## src/rtl/offchip_loader.sv

```systemverilog
// Burst loader: streams off-chip words through a small FIFO into consecutive
// scratchpad bank addresses via the scratchpad off-chip write port.
module offchip_loader #(
  parameter int unsigned FIFO_DEPTH = 4
) (
  input  logic        clk,
  input  logic        rst,
  input  logic        start,
  input  logic [1:0]  cfg_bank,
  input  logic [7:0]  cfg_base,
  input  logic [7:0]  cfg_len,
  input  logic        in_valid,
  input  logic [31:0] in_data,
  output logic        in_ready,
  input  logic        stall,
  output logic [43:0] off_chip_bus,
  output logic        busy,
  output logic        done
);

  localparam int unsigned PtrW = (FIFO_DEPTH > 1) ? $clog2(FIFO_DEPTH) : 1;
  localparam int unsigned CntW = PtrW + 1;

  typedef enum logic [1:0] {StIdle, StLoad, StDone} state_e;

  state_e            state_q;
  logic [1:0]        bank_q;
  logic [7:0]        base_q;
  logic [8:0]        len_q;
  logic [8:0]        acc_q;
  logic [8:0]        iss_q;
  logic [31:0]       mem_q [FIFO_DEPTH];
  logic [PtrW-1:0]   wr_ptr_q;
  logic [PtrW-1:0]   rd_ptr_q;
  logic [CntW-1:0]   count_q;
  logic [43:0]       bus_q;
  logic              busy_q;
  logic              done_q;

  logic fifo_full;
  logic fifo_empty;
  logic push;
  logic pop;
  logic last_issue;

  assign fifo_full  = (count_q == CntW'(FIFO_DEPTH));
  assign fifo_empty = (count_q == '0);

  // in_ready ignores a same-cycle pop, so a full FIFO never takes a word.
  assign in_ready   = (state_q == StLoad) && !fifo_full && (acc_q < len_q);
  assign push       = in_valid && in_ready;
  assign pop        = (state_q == StLoad) && !fifo_empty && !stall;
  assign last_issue = pop && ((iss_q + 9'd1) == len_q);

  assign off_chip_bus = bus_q;
  assign busy         = busy_q;
  assign done         = done_q;

  // Data storage needs no reset; pointers and count define validity.
  always_ff @(posedge clk) begin
    if (push) begin
      mem_q[wr_ptr_q] <= in_data;
    end
  end

  always_ff @(posedge clk) begin
    if (rst) begin
      state_q  <= StIdle;
      bank_q   <= '0;
      base_q   <= '0;
      len_q    <= '0;
      acc_q    <= '0;
      iss_q    <= '0;
      wr_ptr_q <= '0;
      rd_ptr_q <= '0;
      count_q  <= '0;
      bus_q    <= '0;
      busy_q   <= 1'b0;
      done_q   <= 1'b0;
    end else begin
      bus_q  <= '0;
      done_q <= 1'b0;

      if (push) begin
        wr_ptr_q <= wr_ptr_q + PtrW'(1);
        acc_q    <= acc_q + 9'd1;
      end

      if (pop) begin
        rd_ptr_q <= rd_ptr_q + PtrW'(1);
        iss_q    <= iss_q + 9'd1;
        bus_q    <= {bank_q, 1'b1, 1'b1, base_q + iss_q[7:0], mem_q[rd_ptr_q]};
      end

      unique case ({push, pop})
        2'b10:   count_q <= count_q + CntW'(1);
        2'b01:   count_q <= count_q - CntW'(1);
        default: count_q <= count_q;
      endcase

      unique case (state_q)
        StIdle: begin
          if (start) begin
            bank_q   <= cfg_bank;
            base_q   <= cfg_base;
            len_q    <= (cfg_len == 8'd0) ? 9'd256 : {1'b0, cfg_len};
            acc_q    <= '0;
            iss_q    <= '0;
            wr_ptr_q <= '0;
            rd_ptr_q <= '0;
            count_q  <= '0;
            busy_q   <= 1'b1;
            state_q  <= StLoad;
          end
        end
        StLoad: begin
          if (last_issue) begin
            done_q  <= 1'b1;
            state_q <= StDone;
          end
        end
        StDone: begin
          busy_q  <= 1'b0;
          state_q <= StIdle;
        end
        default: begin
          busy_q  <= 1'b0;
          state_q <= StIdle;
        end
      endcase
    end
  end

endmodule

```

## config.mk

```make
export PLATFORM = ihp-sg13g2
export DESIGN_NAME = offchip_loader
export DESIGN_NICKNAME = d
export VERILOG_FILES = /design/src/rtl/offchip_loader.sv
export SDC_FILE = /design/constraint.sdc
export NUM_CORES = 1
export LEC_CHECK = 0
export ABC_CLOCK_PERIOD_IN_PS = 2100
export BUFFER_PORTS_ARGS = -buffer_cell sg13g2_buf_4
export CORE_ASPECT_RATIO = 0.9
export CORE_MARGIN = 35
export CORE_UTILIZATION = 40
export CTS_BUF_LIST = sg13g2_buf_16
export CTS_CLUSTER_DIAMETER = 50
export CTS_CLUSTER_SIZE = 5
export DETAILED_ROUTE_END_ITERATION = 16
export GPL_ROUTABILITY_DRIVEN = 0
export SLEW_MARGIN = 20
export SYNTH_ARGS = -nofsm -noshare
export SYNTH_HDL_FRONTEND = slang
export SYNTH_SLANG_ARGS = --single-unit
```

## constraint.sdc

```tcl
create_clock -name clk -period 2.1 [get_ports clk]
set_input_delay 0.525 -clock clk [delete_from_list [all_inputs] [get_ports clk]]
set_output_delay 0.525 -clock clk [all_outputs]
set_load 0.05 [all_outputs]
```

# [After elaboration in Yosys (flattened, before gate mapping)]
# Memories as Yosys holds them, arrays and structs flattened. A register that Yosys moved wholly into a read port is not among the register bits.
# Index checks and enable logic that the tools add are counted.
[totals] mem_count=1 regBits=92 in_bits=55 mem_bits_rw=128 output_inout_bits=47 wordCells=74
[memory_table] name="mem_q" words=4 width=32 rd=1 rd_clocked_by_memory_dff=1 wr=1 line="32" source="logic [31:0] mem_q [FIFO_DEPTH];"
[op_classes] n_mux=26 order_cmp=1 reduce_logical=17 bitwise=2 n_addsub=7 n_eq_ne=7
[ops] op="$mux W9" n=7
[ops] op="$mux W42" n=1
[ops] op="$add A9 B1 Y9 const B" n=2
[ops] op="$mux W2" n=9
[ops] op="$eq A9 B9 Y1" n=1
[ops] op="$lt A9 B9 Y1" n=1
[ops] op="$add A8 B8 Y8" n=1
[ops] op="$logic_not A8 Y1" n=1
[ops] op="$logic_and A1 B1 Y1" n=6
[ops] op="$mux W3" n=2
[ops] op="$pmux W3 S2" n=1
[ops] op="$reduce_and A2 Y1" n=3
[ops] op="$add A2 B1 Y2 const B" n=2
[ops] op="$eq A2 B1 Y1 const B" n=2
[ops] op="$mux W1" n=4
[ops] op="$ne A2 B2 Y1 const B" n=2
[ops] op="$pmux W2 S2" n=1
[ops] op="$reduce_or A2 Y1" n=2
[ops] op="$add A3 B1 Y3 const B" n=1
[ops] op="$eq A3 B3 Y1 const B" n=1
[ops] op="$logic_not A1 Y1" n=3
[ops] op="$logic_not A3 Y1" n=1
[ops] op="$sub A3 B1 Y3 const B" n=1
[ops] op="$eq A2 B2 Y1 const B" n=1
[ops] op="other kinds (3)" n=4

# [Logic depth before layout (Yosys ltp)]
# Gate-level depths: netlist (run 1).
[logic_depth] depth_word=9 ltp_mapped=11 mapped_depth_nobuf=7

# [Worst setup path before layout (run 1)]
# No wires, ideal clock.
[synth_timing] path_kind="reg-to-reg" start="register len_q[7]" end="memory mem_q[0][10]" path_buffers=4 setup_time_ps=122 t_required_ps=1978 path_slack_ps=562 synth_period_minus_slack_ps=1538 arrival_time_ps=1416 path_stages_with_launch=11 path_cell_list="dfrbpq_1 -> buf_16 -> o21ai_1 -> a221oi_1 -> and2_1 -> buf_8 -> nand2_2 -> buf_8 -> nor3_2 -> buf_8 -> mux2_1"
[synth_via] elab_chain_len=5
[synth_lines] item="from (decl)" line="29" source="logic [8:0] len_q;"
[synth_lines] item="from (signal assigned)" line="106" source="len_q <= (cfg_len == 8'd0) ? 9'd256 : {1'b0, cfg_len};"
[synth_lines] item="$lt A9 B9 Y1" line="50" source="assign in_ready = (state_q == StLoad) && !fifo_full && (acc_q < len_q);"
[synth_lines] item="$logic_and A1 B1 Y1" line="50"
[synth_lines] item="$logic_and A1 B1 Y1" line="51" source="assign push = in_valid && in_ready;"
[synth_lines] item="$mux W1" line="61" source="if (push) begin"
[synth_lines] item="$mux W1 (not written as such)" line="62" source="mem_q[wr_ptr_q] <= in_data;"
[synth_lines] item="to (decl)" line="32"
# Every way passes these cells.

# [Final worst setup path (run 1)]
[layout_timing] start="register len_q[8]" end="memory mem_q[3][0]"
# The elaborated chain is that of the path after synthesis.

==> out/results.ini, run 1 <==
[cells_and_area]
syn2layout_area_growth_pct = 30.0
drive_gt1_share_pct = 16.7
antenna_cells = 0
fin_area_sq_um = 23700
layoutNonFillerInstCount = 1148
fin_nets = 1199

[place]
io_buffers = 101
dp_hpwl_mm = 23.4
dp.cells = 1088
placed_cell_area_sq_um = 21100

[grt]
track_usage_pct = 5.08
antenna_found_initial = 0
grt_pass1_wl_mm = 47.2
grt_pass1_vias = 6744
grt_max_degree = 9
overflow = 0

[die]
ios = 102
core_sq_um = 44200
die_h_microns = 272
dieArea_sq_um = 80300
rows = 52
die_w_microns = 295
start_util_pct = 41.2
taps = 0

[setup_path]
worstPathRequired_ps = 2240
crit_fanout = 7
startpoint_type = flip-flop
crit_type = reg -> reg
end_kind = flip-flop
cp.arrival_ps = 1990

[power]
leakagePower_nw = 1470
irDropWorstVdd_mv = 4.92
power_frac_comb_pct = 5.3
clkPwrFrac_pct = 44.1
p_per_area_nw_per_um2 = 522
p_int_mw = 10.5
p_sw_mw = 1.87
switching_share_pct = 15.2
pwr-share-seq_pct = 50.6

[sta]
drv_slew = 0
period_share_pct = 88.1
drv_fanout = 0
rsz0062_at_grt = false
fin_skew_ps = 9.86
setup_violations = 0
slew_headroom_pct = 84.2
clock.fmax_mhz = 541
tightestPinTransition_ps = 396
post-route-min-period_ps = 1850
setup_tns_ps = 0
hold_viol = 0

[routing]
postRouteAntennaNets = 0
vias = 6158
routed-wl-metal3_mm = 14.7
wl_per_cell_microns = 26.8
drt-metal2-wl_mm = 15.9
route.metal4.wl_microns = 198
drc = 0
wl_mm = 30.8
dr.pass1.iters = 4
avgViaCountPerCell = 5.36
dr.max_layer_used = Metal4
initialDrtViolationCount = 166

[hold_path]
hold_path_class = reg -> reg

[yosys]
ys.flop_type = dfrbpq_1
ys_top_cells_by_count = dfrbpq_1 (219), mux2_1 (123), nand2_1 (60), and2_1 (48), nor2_1 (46)
synthesis.area_sq_um = 18200
synthDistinctLibCells = 37
ys_ff_latch = 219
ys_seq_area_share_pct = 58.9
synth.top_cell.area_share_pct = 58.9
synth.area.top_cells = dfrbpq_1 (59%), mux2_1 (12%), mux4_1 (6.7%)
netlist_instances = 769
ys_warn_count = 1
synth.most_common_cell = dfrbpq_1
yosys.area.top_type = dfrbpq_1
syn_avg_cell_area_sq_um = 23.7

[job]
max-cap-violations = 0

[clock_network]
clk_latency_ps = 270
cts_resized = 0
numCtsBuffers = 54
cts_hold_buf = 0
cts_buffer_depth = 3
cts_tree = done
cts_root_buf = buf_16
numClockSinks = 219
htreeDepth = 3
clkTransAtPathRegs_ps = 20
postCtsSetupBuffers = 0

[run_status]
status = complete, no violations

==> per-layer routing <==
| layer | global-route usage, % | vias to the layer above |
|---|---|---|
| Metal3 | 8.89 | 38 |
| Metal4 | 0 | 0 |
| Metal5 | 0 | - |
| Metal1 | - | 3429 |
| Metal2 | 11.7 | 2691 |
==> kinds of logic (layout without fill, tap and decap cells) <==
logic type / count (synthesis) / count (layout) / synth area share, %
multiplexers: 164 / 164 / 19.9
AND/OR/NAND/NOR: 223 / 223 / 10.7
flip-flops: 219 / 219 / 58.9
AO/OA/AOI/OAI: 53 / 53 / 2.97
XOR/XNOR: 41 / 41 / 3.27
other: 1 / 219 / 0.0398
buffers and inverters: 68 / 229 / 4.19
==> area by class of cell <==
type                       count  area, sq um
inverter                      13         70.8
tie                          219         1590
sequential                   219        10700
multi-input combinational    481         6710
timing repair buffer         156         1960
clock buffer                  57         2590
fill                        2259        20500
clock inverter                 3         21.8
==> through the flow <==
| stage | setup slack, ps | hold slack (ps) | total power [mW] | util (%) |
|---|---|---|---|---|
| 6_report | 250 | 294 | 12.4 | 53.6 |
| 5_1_grt | 147 | 317 | 12.7 | 53.6 |
| 4_1_cts | 232 | 303 | 12.4 | 53.6 |
| 3_5_place_dp | 258 | 294 | 6.94 | 47.7 |
| 3_3_place_gp | 337 | 287 | 6.93 | 47.7 |
| 2_1_floorplan | 562 | 255 | 6.76 | - |
==> critical path: stages, from the launching register on <==
cell	delay, ps
dfrbpq_1	220
nand2b_2	120
o21ai_1	50
a221oi_1	250
and2_1	210
nand2_2	170
nor3_2	360
buf_8	180
mux2_2	170
==> final timing paths <==
| kind | depth (start not counted) | to | from | slack [ps] |
|---|---|---|---|---|
| hold / removal | 1 | state_q[0]$_SDFFE_PP0P_ | state_q[1]$_SDFFE_PP0P_ | 290 |
| hold reg to reg | 1 | state_q[0]$_SDFFE_PP0P_ | state_q[1]$_SDFFE_PP0P_ | 290 |
| setup reg to reg | 8 | mem_q[3][0]$_DFFE_PP_ | len_q[8]$_SDFFE_PP0P_ | 250 |
| setup / recovery | 8 | mem_q[3][0]$_DFFE_PP_ | len_q[8]$_SDFFE_PP0P_ | 250 |
==> flip-flops by register name, summed over array words and instances, names as in the netlist <==
register and flops:
mem_q 128, done 1, iss_q 9, base_q 8, rd_ptr_q 2, off_chip_bus 43
busy 1, count_q 3, len_q 9, state_q 2, wr_ptr_q 2, bank_q 2
acc_q 9
==> power by group through the flow <==
stage | clock, mW | sequential [mW] | combinational [mW]
finish | 5.45 | 6.25 | 0.659
global route | 5.68 | 6.27 | 0.730
CTS | 5.51 | 6.25 | 0.663
detailed placement | 0 | 6.29 | 0.656
global placement | 0 | 6.28 | 0.650
floorplan | 0 | 6.24 | 0.521
==> layout by cell type, fill, tap and decap left out, types with 12 or more instances in the layout <==
| cell type | Yosys | final |
|---|---|---|
| dfrbpq_1 | 219 | 219 |
| nor3_1 | 12 | 12 |
| buf_4 | 1 | 101 |
| mux4_1 | 32 | 32 |
| nor2_1 | 46 | 46 |
| buf_1 | 36 | 42 |
| buf_16 | 1 | 57 |
| xnor2_1 | 27 | 27 |
| mux2_1 | 123 | 123 |
| and2_1 | 48 | 48 |
| xor2_1 | 14 | 14 |
| nand2_1 | 60 | 60 |
| a21oi_1 | 25 | 25 |
| nand3_1 | 13 | 13 |
| tiehi | 1 | 219 |
| o21ai_1 | 12 | 12 |
| inv_1 | 13 | 13 |
Power figures use the tool's default switching activity.
==> run 2: changes to the inputs <==
--- a/config.mk
+++ b/config.mk
@@ -5,6 +5,7 @@
 export SDC_FILE = /design/constraint.sdc
 export NUM_CORES = 1
 export LEC_CHECK = 0
+export ABC_AREA = 1
 export ABC_CLOCK_PERIOD_IN_PS = 2100
 export BUFFER_PORTS_ARGS = -buffer_cell sg13g2_buf_4
 export CORE_ASPECT_RATIO = 0.9
==> run 2 against run 1 <==
  * Global-route usage rose by 0.37 points
  * Maximum frequency up 5.3%
  * Clock-buffer cell count stayed put
  * Die area down 1.6%
  * Wire length rose by 6.6%
  * Synthesized area down 2.1%
==> out/results.ini, run 2 <==
[power]
irDropWorstVdd_mv = 15.8  ; was 4.92 mV
p_per_area_nw_per_um2 = 520  ; was 522 nW/um^2
leakagePower_nw = 1400  ; was 1470 nW

[setup_path]
crit_top_cell = o21ai_1
timing.critical_path.buf_inv = 3  ; was 1
cp.arrival_ps = 1890  ; was 1990 ps
startpoint_type = flip-flop  ; unchanged
end_kind = flip-flop  ; unchanged
cpMaxStageDelayCell = nand3_1  ; was nor3_2
cp_cell_sequence = inv_4, nand2_2, o21ai_1, a221oi_1, nand3_1, nor2b_1, nand2_1, buf_4, buf_2, o21ai_1  ; was nand2b_2, o21ai_1, a221oi_1, and2_1, nand2_2, nor3_2, buf_8, mux2_2
crit_type = reg -> reg  ; unchanged
path_delay_family = simple AND/OR/NAND/NOR gates  ; unchanged
crit_fanout = 8  ; was 7
worstPathRequired_ps = 2230  ; was 2240 ps
slowest_delay_ps = 260  ; was 360 ps

[cells_and_area]
drive_gt1_share_pct = 14.1  ; was 16.7%
fillers = 2385  ; was 2259
regMostFlops = mem_q  ; unchanged
largest_register_ffs = 128  ; unchanged
final_cell_mix = dfrbpq_1 (219), tiehi (219), o21ai_1 (200)  ; was dfrbpq_1 (219), tiehi (219), mux2_1 (123)
layoutNonFillerInstCount = 1454  ; was 1148
antenna_cells = 0  ; unchanged
syn2layout_area_growth_pct = 33.4  ; was 30.0%
fin_nets = 1502  ; was 1199

[clock_network]
numClockSinks = 219  ; unchanged
postCtsSetupBuffers = 0  ; unchanged
clkTransAtPathRegs_ps = 20  ; about the same
cts_tree = done  ; unchanged
cts_hold_buf = 0  ; unchanged
cts_buffer_depth = 3  ; unchanged
htreeDepth = 3  ; unchanged
clk_latency_ps = 270  ; about the same
cts_root_buf = buf_16  ; unchanged
numCtsBuffers = 56  ; was 54
cts_resized = 0  ; unchanged

[yosys]
synth_comb_area_leader = compound AO/OA/AOI/OAI gates  ; was multiplexers
ys_seq_area_share_pct = 60.2  ; was 58.9%
synth.top_cell.area_share_pct = 60.2  ; was 58.9%
synthesis.area_sq_um = 17800  ; was 18200 sq um
ys_ff_latch = 219  ; unchanged
netlist_instances = 1037  ; was 769
ys_top_cells_by_count = dfrbpq_1 (219), o21ai_1 (200), nand2_1 (150), inv_1 (110), a21oi_1 (97)  ; was dfrbpq_1 (219), mux2_1 (123), nand2_1 (60), and2_1 (48), nor2_1 (46)
synthMuxAreaShare_pct = 3.26  ; was 19.9%
ys_warn_count = 1  ; unchanged
yosys.area.top_type = dfrbpq_1  ; unchanged
synth.area.top_cells = dfrbpq_1 (60%), o21ai_1 (10%), nand2_1 (6.1%)  ; was dfrbpq_1 (59%), mux2_1 (12%), mux4_1 (6.7%)
ys.flop_type = dfrbpq_1  ; unchanged
syn_avg_cell_area_sq_um = 17.2  ; was 23.7 sq um
synth.most_common_cell = dfrbpq_1  ; unchanged
synth_xor_area_share_pct = 2.28  ; was 3.27%
yosys.area_share.simple_pct = 12.0  ; was 10.7%
synthDistinctLibCells = 31  ; was 37
synth-compound-area-share_pct = 15.6  ; was 2.97%

[grt]
overflow = 0  ; unchanged
track_usage_pct = 5.45  ; was 5.08%
grt_pass1_wl_mm = 51.2  ; was 47.2 mm
grt_pass1_vias = 7909  ; was 6744
antenna_found_initial = 0  ; unchanged
grt_max_degree = 9  ; unchanged

[routing]
wl_per_cell_microns = 22.6  ; was 26.8 microns
route.metal4.wl_microns = 267  ; was 198 microns
vias = 7459  ; was 6158
routed-wl-metal3_mm = 15.3  ; was 14.7 mm
initialDrtViolationCount = 268  ; was 166
drc = 0  ; unchanged
wl_mm = 32.8  ; was 30.8 mm
avgViaCountPerCell = 5.13  ; was 5.36
dr.pass1.iters = 4  ; unchanged
postRouteAntennaNets = 0  ; unchanged
drt-metal2-wl_mm = 17.2  ; was 15.9 mm

[die]
die_h_microns = 270  ; was 272 microns
dieArea_sq_um = 79100  ; was 80300 sq um
ios = 102  ; unchanged
core_sq_um = 43700  ; was 44200 sq um
die_w_microns = 293  ; was 295 microns
taps = 0  ; unchanged
rows = 52  ; unchanged
start_util_pct = 40.8  ; was 41.2%

[run_status]
status = complete, no violations  ; unchanged

[sta]
setup_tns_ps = 0  ; unchanged
tightestPinTransition_ps = 254  ; was 396 ps
slew_headroom_pct = 89.9  ; was 84.2%
rsz0062_at_grt = false  ; unchanged
fin_skew_ps = 7.43  ; was 9.86 ps
period_share_pct = 83.7  ; was 88.1%
hold_slack_ps = 271  ; was 294 ps
drv_fanout = 0  ; unchanged
post-route-min-period_ps = 1760  ; was 1850 ps
hold_viol = 0  ; unchanged
clock.fmax_mhz = 569  ; was 541 MHz
drv_slew = 0  ; unchanged
setup_violations = 0  ; unchanged

[place]
io_buffers = 101  ; unchanged
dp_hpwl_mm = 25.6  ; was 23.4 mm
dp.cells = 1389  ; was 1088

[job]
max-cap-violations = 0  ; unchanged

[hold_path]
hold_path_class = reg -> reg  ; unchanged

==> run 2: layout make-up <==
cell class                 instances  area [sq um]  area share (%)
clock buffer                      57          2590            10.9
sequential                       219         10700            45.1
timing repair buffer             199          2240            9.42
multi-input combinational        636          5910            24.9
clock inverter                     8          65.3           0.275
tie                              219          1590            6.68
inverter                         116           660            2.78
==> run 2: logic make-up (layout without fill, tap and decap cells) <==
family          Yosys count  after routing
compound gates          305            305
simple gates            271            271
flops                   219            219
buf+inv                 181            380
mux                      32             32
xor+xnor                 28             28
other cells               1            219
==> run 2: layer usage <==
| layer | vias to the layer above | share of wire [%] | track usage (%) |
|---|---|---|---|
| Metal2 | 3218 | 53 | 12.5 |
| Metal3 | 59 | 47 | 9.59 |
| Metal4 | 0 | 0.81 | 0 |
| Metal1 | 4182 | - | - |
| Metal5 | - | 0 | 0 |
==> run 2: through the flow <==
stage	cell area, sq um	setup WS (ps)	total power [mW]	util (%)
global route	23800	82.2	12.7	54.4
floorplan	19400	695	6.68	-
finish	23800	343	12.4	54.4
global placement	21100	405	6.89	48.4
detailed placement	21100	363	6.90	48.4
CTS	23800	335	12.4	54.4
==> run 2: path summary, 6_finish.rpt <==
check,startpoint,endpoint,slack (ps),depth (start not counted)
setup / recovery,len_q[7]$_SDFFE_PP0P_,mem_q[3][15]$_DFFE_PP_,340,10
setup reg to reg,len_q[7]$_SDFFE_PP0P_,mem_q[3][15]$_DFFE_PP_,340,10
hold reg to reg,bank_q[1]$_SDFFE_PP0P_,off_chip_bus[43]$_SDFF_PP0_,270,2
hold / removal,bank_q[1]$_SDFFE_PP0P_,off_chip_bus[43]$_SDFF_PP0_,270,2
==> run 2: where the power goes <==
part,internal (mW),switching (mW)
sequential,6.11,0.116
clock,3.96,1.54
combinational,0.298,0.343
==> run 2: tightest hold or removal path, stage by stage (launching register included) <==
cell and delay, ps:
dfrbpq_1 160, inv_1 40, nor2_1 30
